File: config.mk
export PLATFORM = ihp-sg13g2
export DESIGN_NAME = id_ex_operand_stage
export DESIGN_NICKNAME = d
export VERILOG_FILES = /design/src/rtl/id_ex_operand_stage.sv
export SDC_FILE = /design/constraint.sdc
export NUM_CORES = 1
export LEC_CHECK = 0
export BUFFER_PORTS_ARGS = -buffer_cell sg13g2_buf_2
export CORE_AREA = 18 18 235 238
export DETAILED_ROUTE_END_ITERATION = 8
export DIE_AREA = 0 0 253 256
export HOLD_SLACK_MARGIN = 0.12
export SETUP_SLACK_MARGIN = 0.5
export SLEW_MARGIN = 40
export SYNTH_ARGS = -nofsm -noshare
export SYNTH_HDL_FRONTEND = slang
export SYNTH_SLANG_ARGS = --single-unit
export TNS_END_PERCENT = 30
File: constraint.sdc
create_clock -name iCLK -period 2.5 [get_ports iCLK]
set_clock_uncertainty 0.1 [all_clocks]
set_input_delay 0.5 -clock iCLK [delete_from_list [all_inputs] [get_ports iCLK]]
set_output_delay 0.5 -clock iCLK [all_outputs]
set_load 0.05 [all_outputs]
File: src/rtl/id_ex_operand_stage.sv
// ID/EX pipeline register with EX-stage operand forwarding.
// Latches the decoded ID fields, detects load-use hazards, inserts bubbles on
// stall or flush, and resolves rs1/rs2 forwarding from EX/MEM and MEM/WB for
// the execute ALU.
module id_ex_operand_stage #(
    parameter int                 DATA_W = 32,
    parameter int                 RA_W   = 5,
    parameter int                 CTRL_W = 5,
    parameter logic [CTRL_W-1:0]  OPNULL = 5'h1F
) (
    input  logic              iCLK,
    input  logic              iRST,
    input  logic              iValid,
    input  logic [DATA_W-1:0] iPC,
    input  logic [DATA_W-1:0] iRs1Data,
    input  logic [DATA_W-1:0] iRs2Data,
    input  logic [DATA_W-1:0] iImm,
    input  logic [RA_W-1:0]   iRs1,
    input  logic [RA_W-1:0]   iRs2,
    input  logic [RA_W-1:0]   iRd,
    input  logic              iUsesRs1,
    input  logic              iUsesRs2,
    input  logic [CTRL_W-1:0] iALUControl,
    input  logic              iALUSrcB,
    input  logic              iRegWrite,
    input  logic              iMemRead,
    input  logic              iMemWrite,
    input  logic              iFlush,
    input  logic              iExMemRegWrite,
    input  logic [RA_W-1:0]   iExMemRd,
    input  logic [DATA_W-1:0] iExMemResult,
    input  logic              iMemWbRegWrite,
    input  logic [RA_W-1:0]   iMemWbRd,
    input  logic [DATA_W-1:0] iMemWbResult,
    output logic              oStallID,
    output logic              oValid,
    output logic [DATA_W-1:0] oPC,
    output logic [DATA_W-1:0] oA,
    output logic [DATA_W-1:0] oB,
    output logic [CTRL_W-1:0] oALUControl,
    output logic [DATA_W-1:0] oStoreData,
    output logic [RA_W-1:0]   oRd,
    output logic              oRegWrite,
    output logic              oMemRead,
    output logic              oMemWrite,
    output logic [31:0]       oBubbleCount
);

    localparam logic [31:0] CNT_MAX = 32'hFFFF_FFFF;

    logic              valid_d,     valid_q;
    logic [DATA_W-1:0] pc_d,        pc_q;
    logic [DATA_W-1:0] rs1_data_d,  rs1_data_q;
    logic [DATA_W-1:0] rs2_data_d,  rs2_data_q;
    logic [DATA_W-1:0] imm_d,       imm_q;
    logic [RA_W-1:0]   rs1_d,       rs1_q;
    logic [RA_W-1:0]   rs2_d,       rs2_q;
    logic [RA_W-1:0]   rd_d,        rd_q;
    logic [CTRL_W-1:0] alu_ctrl_d,  alu_ctrl_q;
    logic              alu_src_b_d, alu_src_b_q;
    logic              reg_write_d, reg_write_q;
    logic              mem_read_d,  mem_read_q;
    logic              mem_write_d, mem_write_q;
    logic [31:0]       bubble_cnt_d, bubble_cnt_q;

    logic              hazard_s;
    logic [DATA_W-1:0] rs2_fwd_s;

    // Select the youngest in-flight producer of a register; x0 is never forwarded.
    function automatic logic [DATA_W-1:0] fwd_sel(
        input logic [RA_W-1:0]   rs,
        input logic [DATA_W-1:0] reg_val,
        input logic              exmem_we,
        input logic [RA_W-1:0]   exmem_rd,
        input logic [DATA_W-1:0] exmem_val,
        input logic              memwb_we,
        input logic [RA_W-1:0]   memwb_rd,
        input logic [DATA_W-1:0] memwb_val
    );
        logic [DATA_W-1:0] res;
        if (exmem_we && (exmem_rd != '0) && (exmem_rd == rs)) begin
            res = exmem_val;
        end else if (memwb_we && (memwb_rd != '0) && (memwb_rd == rs)) begin
            res = memwb_val;
        end else begin
            res = reg_val;
        end
        return res;
    endfunction

    // Load-use hazard: the load in EX produces a register the ID instruction reads.
    always_comb begin
        hazard_s = valid_q & mem_read_q & (rd_q != '0) & iValid &
                   ((iUsesRs1 & (iRs1 == rd_q)) | (iUsesRs2 & (iRs2 == rd_q)));
        oStallID = hazard_s & ~iFlush;
    end

    // Next-state: bubble on flush or hazard, otherwise capture the ID fields.
    always_comb begin
        valid_d      = iValid;
        pc_d         = iPC;
        rs1_data_d   = iRs1Data;
        rs2_data_d   = iRs2Data;
        imm_d        = iImm;
        rs1_d        = iRs1;
        rs2_d        = iRs2;
        rd_d         = iRd;
        alu_ctrl_d   = iALUControl;
        alu_src_b_d  = iALUSrcB;
        reg_write_d  = iRegWrite & iValid;
        mem_read_d   = iMemRead  & iValid;
        mem_write_d  = iMemWrite & iValid;
        bubble_cnt_d = bubble_cnt_q;
        if (iFlush || hazard_s) begin
            valid_d     = 1'b0;
            pc_d        = '0;
            rs1_data_d  = '0;
            rs2_data_d  = '0;
            imm_d       = '0;
            rs1_d       = '0;
            rs2_d       = '0;
            rd_d        = '0;
            alu_ctrl_d  = OPNULL;
            alu_src_b_d = 1'b0;
            reg_write_d = 1'b0;
            mem_read_d  = 1'b0;
            mem_write_d = 1'b0;
        end else begin
            valid_d     = iValid;
        end
        // Only a real stall (not a flush) counts as a load-use bubble.
        if (!iFlush && hazard_s && (bubble_cnt_q != CNT_MAX)) begin
            bubble_cnt_d = bubble_cnt_q + 32'd1;
        end else begin
            bubble_cnt_d = bubble_cnt_q;
        end
    end

    // Pipeline register with synchronous reset taking priority over everything.
    always_ff @(posedge iCLK) begin
        if (iRST) begin
            valid_q      <= 1'b0;
            pc_q         <= '0;
            rs1_data_q   <= '0;
            rs2_data_q   <= '0;
            imm_q        <= '0;
            rs1_q        <= '0;
            rs2_q        <= '0;
            rd_q         <= '0;
            alu_ctrl_q   <= OPNULL;
            alu_src_b_q  <= 1'b0;
            reg_write_q  <= 1'b0;
            mem_read_q   <= 1'b0;
            mem_write_q  <= 1'b0;
            bubble_cnt_q <= 32'd0;
        end else begin
            valid_q      <= valid_d;
            pc_q         <= pc_d;
            rs1_data_q   <= rs1_data_d;
            rs2_data_q   <= rs2_data_d;
            imm_q        <= imm_d;
            rs1_q        <= rs1_d;
            rs2_q        <= rs2_d;
            rd_q         <= rd_d;
            alu_ctrl_q   <= alu_ctrl_d;
            alu_src_b_q  <= alu_src_b_d;
            reg_write_q  <= reg_write_d;
            mem_read_q   <= mem_read_d;
            mem_write_q  <= mem_write_d;
            bubble_cnt_q <= bubble_cnt_d;
        end
    end

    // Operand selection with forwarding on the registered source addresses.
    always_comb begin
        oA = fwd_sel(rs1_q, rs1_data_q, iExMemRegWrite, iExMemRd, iExMemResult,
                     iMemWbRegWrite, iMemWbRd, iMemWbResult);
        rs2_fwd_s = fwd_sel(rs2_q, rs2_data_q, iExMemRegWrite, iExMemRd, iExMemResult,
                            iMemWbRegWrite, iMemWbRd, iMemWbResult);
        if (alu_src_b_q) begin
            oB = imm_q;
        end else begin
            oB = rs2_fwd_s;
        end
        oStoreData = rs2_fwd_s;
    end

    assign oValid       = valid_q;
    assign oPC          = pc_q;
    assign oALUControl  = alu_ctrl_q;
    assign oRd          = rd_q;
    assign oRegWrite    = reg_write_q;
    assign oMemRead     = mem_read_q;
    assign oMemWrite    = mem_write_q;
    assign oBubbleCount = bubble_cnt_q;

endmodule

==> results of run 1 <==
## state kept, by name, summed over array words and instances (netlist names), 5 cells and up
name,count
oBubbleCount,32
oPC,32
rs2_data_q,32
oALUControl,5
imm_q,32
rs2_q,5
rs1_data_q,32
rs1_q,5
oRd,5
## metal layers
layer	track usage [%]	wire (µm)
Metal5	0	0
Metal4	0.1418	838
Metal3	15.69	22070
Metal2	21.67	23990
## power by group through the flow
stage | Sequential [W] | Combinational, W | Clock [W]
after floorplan | 0.00420 | 0.000365 | 0
final | 0.00413 | 0.000775 | 0.00286
after global routing | 0.00413 | 0.000820 | 0.00305
after CTS | 0.00413 | 0.000741 | 0.00291
after global placement | 0.00416 | 0.000686 | 0
after detailed placement | 0.00416 | 0.000691 | 0
## layout make-up
class | instances | area share [%]
flip-flops and latches | 185 | 37.11
multi-input cells | 586 | 27.67
repair buffers | 529 | 23.19
clock buffers | 49 | 6.154
tie cells | 185 | 5.493
inverters | 10 | 0.2227
clock inverters | 7 | 0.1559
## kinds of logic (layout without fill, tap and decap cells)
family          count (synthesis)  after routing  synth area share (%)
mux                           108            108                 12.03
flops                         185            185                 55.65
other cells                     1            185               0.04456
buf+inv                        71            595                 3.866
xor+xnor                       32             32                 2.852
compound gates                 98             98                 5.503
simple gates                  348            348                 20.05
## worst min path at each step
stage	start	end	slack (ns)	cells after the start
6_report	iPC[16]	oPC[16]	0.18	2
3_3_place_gp	oBubbleCount[7]	oBubbleCount[7]	0.22	2
2_1_floorplan	oBubbleCount[30]	oBubbleCount[30]	0.34	2
3_5_place_dp	oBubbleCount[31]	oBubbleCount[31]	0.23	2
5_1_grt	iImm[5]	imm_q[5]	0.14	2
4_1_cts	iPC[16]	oPC[16]	0.14	2
## critical path, delay by kind of cell
kind,cells,cell delay [ns]
buf+inv,4,0.41
compound gates,1,0.12
simple gates,2,0.32
mux,3,0.43
## cell usage in the layout (no fill, tap or decap), drive strengths merged, types with 8 or more instances in the layout
cell,Yosys,routed
nor3,11,11
and3,8,8
buf,61,578
nand4,8,8
nor4,13,13
and2,150,150
nor2b,44,44
inv,10,17
tiehi,1,185
nand2,43,43
a21oi,47,47
mux2,108,108
dfrbpq,185,185
nor2,21,21
or3,11,11
xnor2,14,14
xor2,18,18
nand3,18,18
o21ai,49,49
## per-stage QoR
step	utilization, %	total power [W]
floorplan	-	0.004561
global placement	46.68	0.004849
detailed placement	46.68	0.004855
CTS	51.62	0.007783
global route	52.41	0.007999
finish	52.41	0.007764
## repair_timing
item,CTS,global route
hold endpoints to repair,0,0
gates resized for setup,86,39
endpoints found under the setup margin,97,111
pin swaps,11,9
setup buffers,13,8
==> qor.csv, run 1 <==
metric;value;unit
outcome;finished, violations left;
failing checks;max-fanout violations;
vias in the first global route;8288;
share of post-route cells with drive strength above 1;37.40;%
Top FF cell, synth;dfrbpq_1;
max-fanout violation count;1;
Worst EP required;1.90;ns
post-route cell area;24440;µm²
Power per Cell Area;317.6;nW/µm²
first-pass GRT wire length;66300;µm
max-slew violations;0;
number of CTS-inserted buffers;49;
leak pwr;1568;nW
Syn Area/Cell;19.32;µm²
routed wire length;46900;µm
worst skew pair latency;0.37;ns
setup ws final;0.1095;ns
sequential share of power;53.2;%
Worst-Margin Slew;0.3351;ns
Remaining DRCs;0;
Comb pwr share;10.0;%
drt pass-1 iters;5;
clock network power share;36.8;%
TritonCTS clock tree;done;
kind of critical path;input port to output port;
RSZ-0062 raised after global routing;yes;
mapped cell area;16290;µm²
Root Driver;buf_8;
Core ar.;46640;µm²
row cnt;57;
die area;64770;µm²
H-tree levels;5;
Post-synth top cells;dfrbpq_1 (185), and2_1 (150), mux2_1 (108);
post-route ant nets;0;
Routability Congestion;0.6380;
Tap Cells;0;
Pint;0.006363;W
sw frac;18.02;%
r2r endpoint;imm_q[17];
initial antenna violation count;0;
area grow syn2layout;50.09;%
Seq/Total Area, Yosys;55.65;%
WP data arrival;1.79;ns
Starting DRT DRC Count;371;
gr ovfl total;0;
Peak VDD IR;4.025;mV
post-synth cell types;33;
Fill cells;2632;
cell with the most instances after synthesis;dfrbpq_1;
worst min path class;input port to register;
Starting Density;34.92;%
placed cells;1474;
fmax;418.3;MHz
relative slew slack;86.63;%
crit path launch;iMemWbRd[2];
Die Ht;256;µm
flop2flop setup slack;0.68;ns
Port Buffers;408;
Clock transition at path regs;0.03;ns
setup violators final;0;
Worst path max stage delay;0.20;ns
post-route minimum period;2.391;ns
Seq. cell area;9072;µm²
Hold Slack;0.1772;ns
Synth area leaders;dfrbpq_1 (56%), mux2_1 (12%), and2_1 (8.4%), o21ai_1 (2.7%), a21oi_1 (2.6%);
worst r2r src;oRd[1];
critical path launch point type;input port;
dpl cell area;21770;µm²
Multi-input gate area;6764;µm²
Final Non-Filler Cells;1551;
gr usage total;9.214;%
NumNets Final;1780;
Syn. warnings;1;
biggest area consumer among synthesized cells;dfrbpq_1;
CTS Hold Bufs;0;
Period Utilization, post-route;95.62;%
Routed WL per cell;30.24;µm
ANT cells;0;
CP max-delay cell;or4_1;
CP max FO;8;
most used cell, CP;mux2_2;
Final Hold Fails;0;
Max-cap violations;0;
DR vias;7944;
number of synthesized register bits;185;
Die Wd;253;µm
CP endpoint kind;output port;
Top Ports;409;
worst r2r path cells;9;
Max Root-Sink Buffers;3;
worst-path cell chain;buf_16, or4_1, o21ai_1, nand3b_1, buf_8, buf_2, mux2_1, mux2_2, mux2_2, buf_4;
# clock sinks;185;
Synth Instances;843;
post-synth top area share;55.65;%
pre-CTS setup slack;-0.03013;ns
Critical Path Sink;oB[1];
routed vias/inst;5.122;
DP Wirelength;38860;µm
Net Sw Power;0.001399;W
largest net degree at the start of global routing;17;
setup TNS;0;ns
(Power assumes the default switching activity.)
==> run 2, diff against run 1 <==
--- a/config.mk
+++ b/config.mk
@@ -6,10 +6,11 @@
 export NUM_CORES = 1
 export LEC_CHECK = 0
 export BUFFER_PORTS_ARGS = -buffer_cell sg13g2_buf_2
-export CORE_AREA = 18 18 235 238
+export CORE_AREA = 20 20 202 205
 export DETAILED_ROUTE_END_ITERATION = 8
-export DIE_AREA = 0 0 253 256
+export DIE_AREA = 0 0 222 225
 export HOLD_SLACK_MARGIN = 0.12
+export PLACE_DENSITY = 0.82
 export SETUP_SLACK_MARGIN = 0.5
 export SLEW_MARGIN = 40
 export SYNTH_ARGS = -nofsm -noshare
==> run 2 against run 1 <==
The flow still finishes with violations (max-fanout violations). Worst hold slack worse by 0.0065 ns. Design area up 0.75%. Core utilization up 22 points. Global-route usage up 2.8 points. Critical path depth up 1. Critical path type unchanged. Highest routed layer is now Metal5.
==> qor.csv, run 2 (synthesis gave the netlist of run 1 again) <==
metric;value;unit;change
kind of critical path;input port to output port;;
post-route cell area;24630;µm²;+0.75%
row cnt;48;;-16%
setup violators final;0;;unchanged
placed cells;1469;;-0.34%
routed length on Metal3;21580;µm;-2.2%
first-pass GRT wire length;66360;µm;about the same
number of CTS-inserted buffers;49;;unchanged
CP endpoint kind;output port;;
Hold Slack;0.1707;ns;-0.006468 ns
flop2flop setup slack;0.69;ns;about the same
ANT cells;0;;unchanged
Metal2 WL;26490;µm;+10%
worst-path cell chain;buf_16, buf_16, xor2_1, nor4_2, nand3b_1, buf_8, buf_16, mux2_1, mux2_2, mux2_2, buf_8;;
leak pwr;752.4;nW;-52%
relative slew slack;88.60;%;+2.0 points
most frequent cells in the layout;buf_2 (373), tiehi (185), dfrbpq_1 (178), and2_1 (150), buf_1 (67);;
Pint;0.006362;W;about the same
Fill cells;1316;;-50%
largest net degree at the start of global routing;17;;unchanged
Root Driver;buf_8;;
Remaining DRCs;0;;unchanged
die area;49950;µm²;-23%
clock network power share;36.8;%;about the same
CP max FO;8;;unchanged
H-tree levels;5;;unchanged
Die Wd;222;µm;-12%
max-slew violations;0;;unchanged
gr ovfl total;0;;unchanged
pre-CTS setup slack;-0.007764;ns;+0.02237 ns
DP Wirelength;36750;µm;-5.4%
Period Utilization, post-route;97.47;%;+1.9 points
max-fanout violation count;1;;unchanged
drt pass-1 iters;5;;unchanged
most used cell, CP;buf_16;;
setup ws final;0.06314;ns;-0.04632 ns
Routability Congestion;0.5943;;-6.8%
routed wire length;51030;µm;+8.8%
Max-cap violations;0;;unchanged
critical path launch point type;input port;;
sw frac;18.45;%;+0.43 points
gr usage total;12.00;%;+2.8 points
share of post-route cells with drive strength above 1;38.97;%;+1.6 points
Power per Cell Area;316.8;nW/µm²;-0.26%
Top Ports;409;;unchanged
dpl cell area;21760;µm²;about the same
failing checks;max-fanout violations;;
area grow syn2layout;51.21;%;
routed vias/inst;5.559;;+8.5%
Worst-Margin Slew;0.2859;ns;-0.04928 ns
Final Hold Fails;0;;unchanged
CP max-delay cell;mux2_2;;
Starting DRT DRC Count;619;;+67%
WP data arrival;1.84;ns;+0.05 ns
commonest non-fill, non-tap cell in the layout;buf_2;;
Worst EP required;1.90;ns;about the same
vias in the first global route;8290;;+0.024%
RSZ-0062 raised after global routing;yes;;
Port Buffers;408;;unchanged
Comb pwr share;10.3;%;+0.3 points
Final Non-Filler Cells;1550;;-0.064%
post-route minimum period;2.437;ns;+0.04632 ns
Max Root-Sink Buffers;3;;unchanged
Peak VDD IR;4.117;mV;+2.3%
TritonCTS clock tree;done;;
Metal4 WL;2948;µm;+250%
worst skew pair latency;0.37;ns;about the same
sequential share of power;52.9;%;-0.3 points
initial antenna violation count;0;;unchanged
Die Ht;225;µm;-12%
Starting Density;49.47;%;+15 points
Core ar.;32920;µm²;-29%
# clock sinks;185;;unchanged
NumNets Final;1779;;-0.056%
DR vias;8617;;+8.5%
Clock transition at path regs;0.03;ns;about the same
post-route ant nets;0;;unchanged
fmax;410.4;MHz;-1.9%
outcome;finished, violations left;;
Net Sw Power;0.001439;W;+2.9%
worst min path class;input port to register;;
Final Total Pwr;0.007802;W;+0.49%
Worst path max stage delay;0.18;ns;-0.02 ns
CTS Hold Bufs;0;;unchanged
Tap Cells;0;;unchanged
Routed WL per cell;32.92;µm;+8.9%
## run 2: cell count changes in the layout (fill, tap and decap cells not counted), sizes merged
cell | before | now
buf | 578 | 577
## run 2: stage by stage
step / TNS, ns / util [%]
after floorplan: 0 / -
after global placement: 0 / 66.10
after detailed placement: -0.02186 / 66.10
after CTS: 0 / 73.20
after global routing: -0.08331 / 74.81
final: 0 / 74.81
## run 2: layout make-up
class	instances	area, µm²	area share (%)
Timing Repair Buffer	528	5799	23.55
Clock inverter	7	38.10	0.1547
Tie cell	185	1343	5.452
Inverter	10	54.43	0.2210
Multi-Input combinational cell	586	6813	27.67
Clock buffer	49	1504	6.108
Sequential cell	185	9076	36.85
## run 2: power groups by stage
| stage | clock [W] | combinational [W] | sequential [W] |
|---|---|---|---|
| after global placement | 0 | 0.000682 | 0.00416 |
| final | 0.00287 | 0.000801 | 0.00413 |
| after floorplan | 0 | 0.000365 | 0.00420 |
| after CTS | 0.00287 | 0.000745 | 0.00413 |
| after global routing | 0.00303 | 0.000841 | 0.00413 |
| after detailed placement | 0 | 0.000690 | 0.00416 |
## run 2: final timing paths
check                    from          endpoint  depth (start not counted)
max               iMemWbRd[2]            oB[19]                         11
min                    iPC[2]            oPC[2]                          2
min reg2reg  oBubbleCount[30]  oBubbleCount[30]                          2
max reg2reg            oRd[4]          imm_q[7]                         10
## run 2: repair_timing
action | in CTS | in global routing
gates resized for setup | 90 | 70
setup buffers | 16 | 9
pin swaps | 13 | 22
endpoints found under the setup margin | 97 | 97
## run 2: critical path: cells and delay by family
kind          cells  cell delay (ns)
mux               3             0.49
buf+inv           5             0.45
simple gates      2             0.27
xor+xnor          1             0.11
## run 2: per-layer routing
layer	vias to the layer above	part of all wire [%]	global-route usage [%]
Metal5	-	0.035	0
Metal4	2	5.8	0.3738
Metal3	410	42	18.53
Metal2	3988	52	30.27
Metal1	4217	-	-
==> run 3, diff against run 2 <==
--- a/config.mk
+++ b/config.mk
@@ -5,10 +5,11 @@
 export SDC_FILE = /design/constraint.sdc
 export NUM_CORES = 1
 export LEC_CHECK = 0
+export ABC_AREA = 1
 export BUFFER_PORTS_ARGS = -buffer_cell sg13g2_buf_2
-export CORE_AREA = 20 20 202 205
+export CORE_AREA = 20 20 201 204
 export DETAILED_ROUTE_END_ITERATION = 8
-export DIE_AREA = 0 0 222 225
+export DIE_AREA = 0 0 221 224
 export HOLD_SLACK_MARGIN = 0.12
 export PLACE_DENSITY = 0.82
 export SETUP_SLACK_MARGIN = 0.5
==> run 3 against run 2 <==
The flow still finishes with violations (max-fanout violations). Core utilization up 3.3 points. Register-to-register slack worse by 0.45 ns. Via count up 6.1%. Die area down 0.89%. Synthesized cell count up 15%. Wire length down 1.1%. Synthesized area down 0.74%. Non-clock buffer count up 39. First-iteration DRC count up 0.97%. Worst hold slack better by 0.0059 ns.
==> qor.csv, run 3 <==
metric;value;unit;change
outcome;finished, violations left;;
failing checks;max-fanout violations;;
Seq. cell area;9083;µm²;about the same
Port Buffers;408;;unchanged
Top FF cell, synth;dfrbpq_1;;
post-route cell area;25050;µm²;+1.7%
post-route ant nets;0;;unchanged
Max Root-Sink Buffers;3;;unchanged
setup TNS;0;ns;unchanged
vias in the first global route;8964;;+8.1%
Starting Density;50.42;%;+0.95 points
Peak VDD IR;11.45;mV;+180%
max-fanout violation count;1;;unchanged
worst-path cell chain;buf_2, xor2_1, nor3_1, nand2_1, nor3_2, buf_8, buf_2, buf_1, a21oi_1, a22oi_1, buf_1, buf_2;;
post-synth top area share;56.06;%;+0.42 points
dpl cell area;21800;µm²;+0.17%
sw frac;18.36;%;-0.082 points
commonest non-fill, non-tap cell in the layout;buf_2;;
DR vias;9141;;+6.1%
Fill cells;1240;;-5.8%
Comb pwr share;10.8;%;+0.5 points
Final Total Pwr;0.007824;W;+0.28%
# clock sinks;185;;unchanged
first-pass GRT wire length;69390;µm;+4.6%
CP max FO;6;;-2
Root Driver;buf_8;;
critical path launch point type;input port;;
H-tree levels;5;;unchanged
Final Hold Fails;0;;unchanged
Syn. warnings;1;;unchanged
row cnt;47;;-2.1%
biggest area consumer among synthesized cells;dfrbpq_1;;
cell with the most instances after synthesis;dfrbpq_1;;
mapped cell area;16170;µm²;-0.74%
post-synth cell types;28;;-15%
Starting DRT DRC Count;625;;+0.97%
number of synthesized register bits;185;;unchanged
Die Ht;224;µm;-0.44%
Metal2 WL;26440;µm;-0.18%
die area;49500;µm²;-0.89%
routed length on Metal3;20230;µm;-6.3%
CP max-delay cell;buf_2;;
setup ws final;0.1382;ns;+0.07505 ns
routed wire length;50450;µm;-1.1%
Seq/Total Area, Yosys;56.06;%;+0.42 points
Synth area leaders;dfrbpq_1 (56%), nor2b_1 (8.9%), nand2_1 (4.3%), nand2b_1 (4.0%), mux2_1 (3.6%);;
Worst-Margin Slew;0.2900;ns;+0.004170 ns
Remaining DRCs;0;;unchanged
CTS Hold Bufs;0;;unchanged
pre-CTS setup slack;0.09991;ns;+0.1077 ns
largest net degree at the start of global routing;17;;unchanged
Metal4 WL;3661;µm;+24%
Max-cap violations;0;;unchanged
Power per Cell Area;312.4;nW/µm²;-1.4%
area grow syn2layout;54.94;%;
initial antenna violation count;0;;unchanged
post-route minimum period;2.362;ns;-0.07505 ns
Worst path max stage delay;0.15;ns;-0.03 ns
worst skew pair latency;0.37;ns;about the same
NumNets Final;1952;;+9.7%
Routability Congestion;0.5906;;-0.62%
relative slew slack;88.43;%;-0.17 points
fmax;423.4;MHz;+3.2%
most frequent cells in the layout;buf_2 (371), tiehi (185), dfrbpq_1 (174), nor2b_1 (157), buf_1 (99);;
routed vias/inst;5.305;;-4.6%
DR top layer;Metal5;;
share of post-route cells with drive strength above 1;35.87;%;-3.1 points
Core ar.;32060;µm²;-2.6%
ANT cells;0;;unchanged
kind of critical path;input port to output port;;
Clock transition at path regs;0.03;ns;about the same
Post-synth top cells;dfrbpq_1 (185), nor2b_1 (159), nand2_1 (96);;
number of CTS-inserted buffers;49;;unchanged
most used cell, CP;buf_2;;
Pint;0.006387;W;+0.39%
Final Non-Filler Cells;1723;;+11%
gr ovfl total;0;;unchanged
TritonCTS clock tree;done;;
Tap Cells;0;;unchanged
CP endpoint kind;output port;;
WP data arrival;1.76;ns;-0.08 ns
Period Utilization, post-route;94.47;%;-3.0 points
Net Sw Power;0.001437;W;-0.16%
max-slew violations;0;;unchanged
leak pwr;679.9;nW;-9.6%
Top Ports;409;;unchanged
clock network power share;36.4;%;-0.4 points
RSZ-0062 raised after global routing;yes;;
drt pass-1 iters;5;;unchanged
Routed WL per cell;29.28;µm;-11%
Synth Instances;973;;+15%
setup violators final;0;;unchanged
gr usage total;12.48;%;+0.48 points
Worst EP required;1.90;ns;about the same
placed cells;1608;;+9.5%
sequential share of power;52.8;%;about the same
Multi-input gate area;6456;µm²;-5.2%
worst min path class;input port to register;;
DP Wirelength;37240;µm;+1.3%
Syn Area/Cell;16.61;µm²;-14%
Die Wd;221;µm;-0.45%
## run 3: changes by cell type after synthesis, moves of 16 or more
| cell | previous run | this run |
|---|---|---|
| nand3_1 | 18 | 55 |
| nand2_1 | 42 | 96 |
| buf_1 | 35 | 51 |
| nor2b_1 | 44 | 159 |
| inv_1 | 10 | 82 |
| a22oi_1 | 1 | 32 |
| and2_1 | 150 | 4 |
| nor2_1 | 21 | 44 |
| nand2b_1 | 5 | 71 |
| mux2_1 | 108 | 32 |
## run 3: metrics by stage
| step | utilization [%] | hold WS [ns] |
|---|---|---|
| after global placement | 67.98 | 0.1863 |
| after detailed placement | 67.98 | 0.2016 |
| after CTS | 76.62 | 0.1526 |
| after floorplan | - | 0.3150 |
| final | 78.12 | 0.1766 |
| after global routing | 78.12 | 0.1460 |
## run 3: area by class of cell
type	instances	area share, %
clock buffer	49	6.005
clock inverter	7	0.1521
inverter	83	1.970
multi-input combinational	647	25.77
sequential	185	36.26
tie	185	5.360
timing repair buffer	567	24.48
## run 3: kinds of logic (layout without fill, tap and decap cells)
group,Yosys count,after routing,share of synthesized area [%]
and+or+nand+nor,463,463,24.79
DFF,185,185,56.06
buffers and inverters,140,706,5.578
AOI/OAI and AO/OA,123,123,7.322
muxes,32,32,3.592
xor gates and xnor gates,29,29,2.604
other,1,185,0.04490
## run 3: critical path, delay by kind of cell
family / cells / cell delay [ns]
compound gates: 2 / 0.19
buf+inv: 6 / 0.65
xor+xnor: 1 / 0.12
simple gates: 3 / 0.28
## run 3: routing by layer
| layer | GRT usage, % | vias to the layer above |
|---|---|---|
| Metal1 | - | 4587 |
| Metal2 | 31.81 | 4082 |
| Metal4 | 1.129 | 10 |
| Metal3 | 18.45 | 462 |
| Metal5 | 0 | - |
## run 3: final timing paths
path / from / to / slack (ns) / depth (start not counted)
max: iExMemRd[4] / oStoreData[28] / 0.14 / 12
min: iRs2Data[6] / rs2_data_q[6] / 0.18 / 2
max reg2reg: oBubbleCount[3] / oBubbleCount[30] / 0.24 / 16
min reg2reg: oBubbleCount[7] / oBubbleCount[7] / 0.21 / 2
## run 3: power groups by stage
stage / clock network [W] / registers, W / logic [W]
after floorplan: 0 / 0.00420 / 0.000405
after detailed placement: 0 / 0.00416 / 0.000735
after global placement: 0 / 0.00416 / 0.000724
final: 0.00285 / 0.00413 / 0.000847
after global routing: 0.00299 / 0.00413 / 0.000895
after CTS: 0.00286 / 0.00413 / 0.000803
## run 3: repair_timing
| action | CTS | global route |
|---|---|---|
| pin swaps | 40 | 43 |
| setup endpoints to repair | 129 | 129 |
| resized for setup | 130 | 80 |
| setup buffers | 46 | 13 |
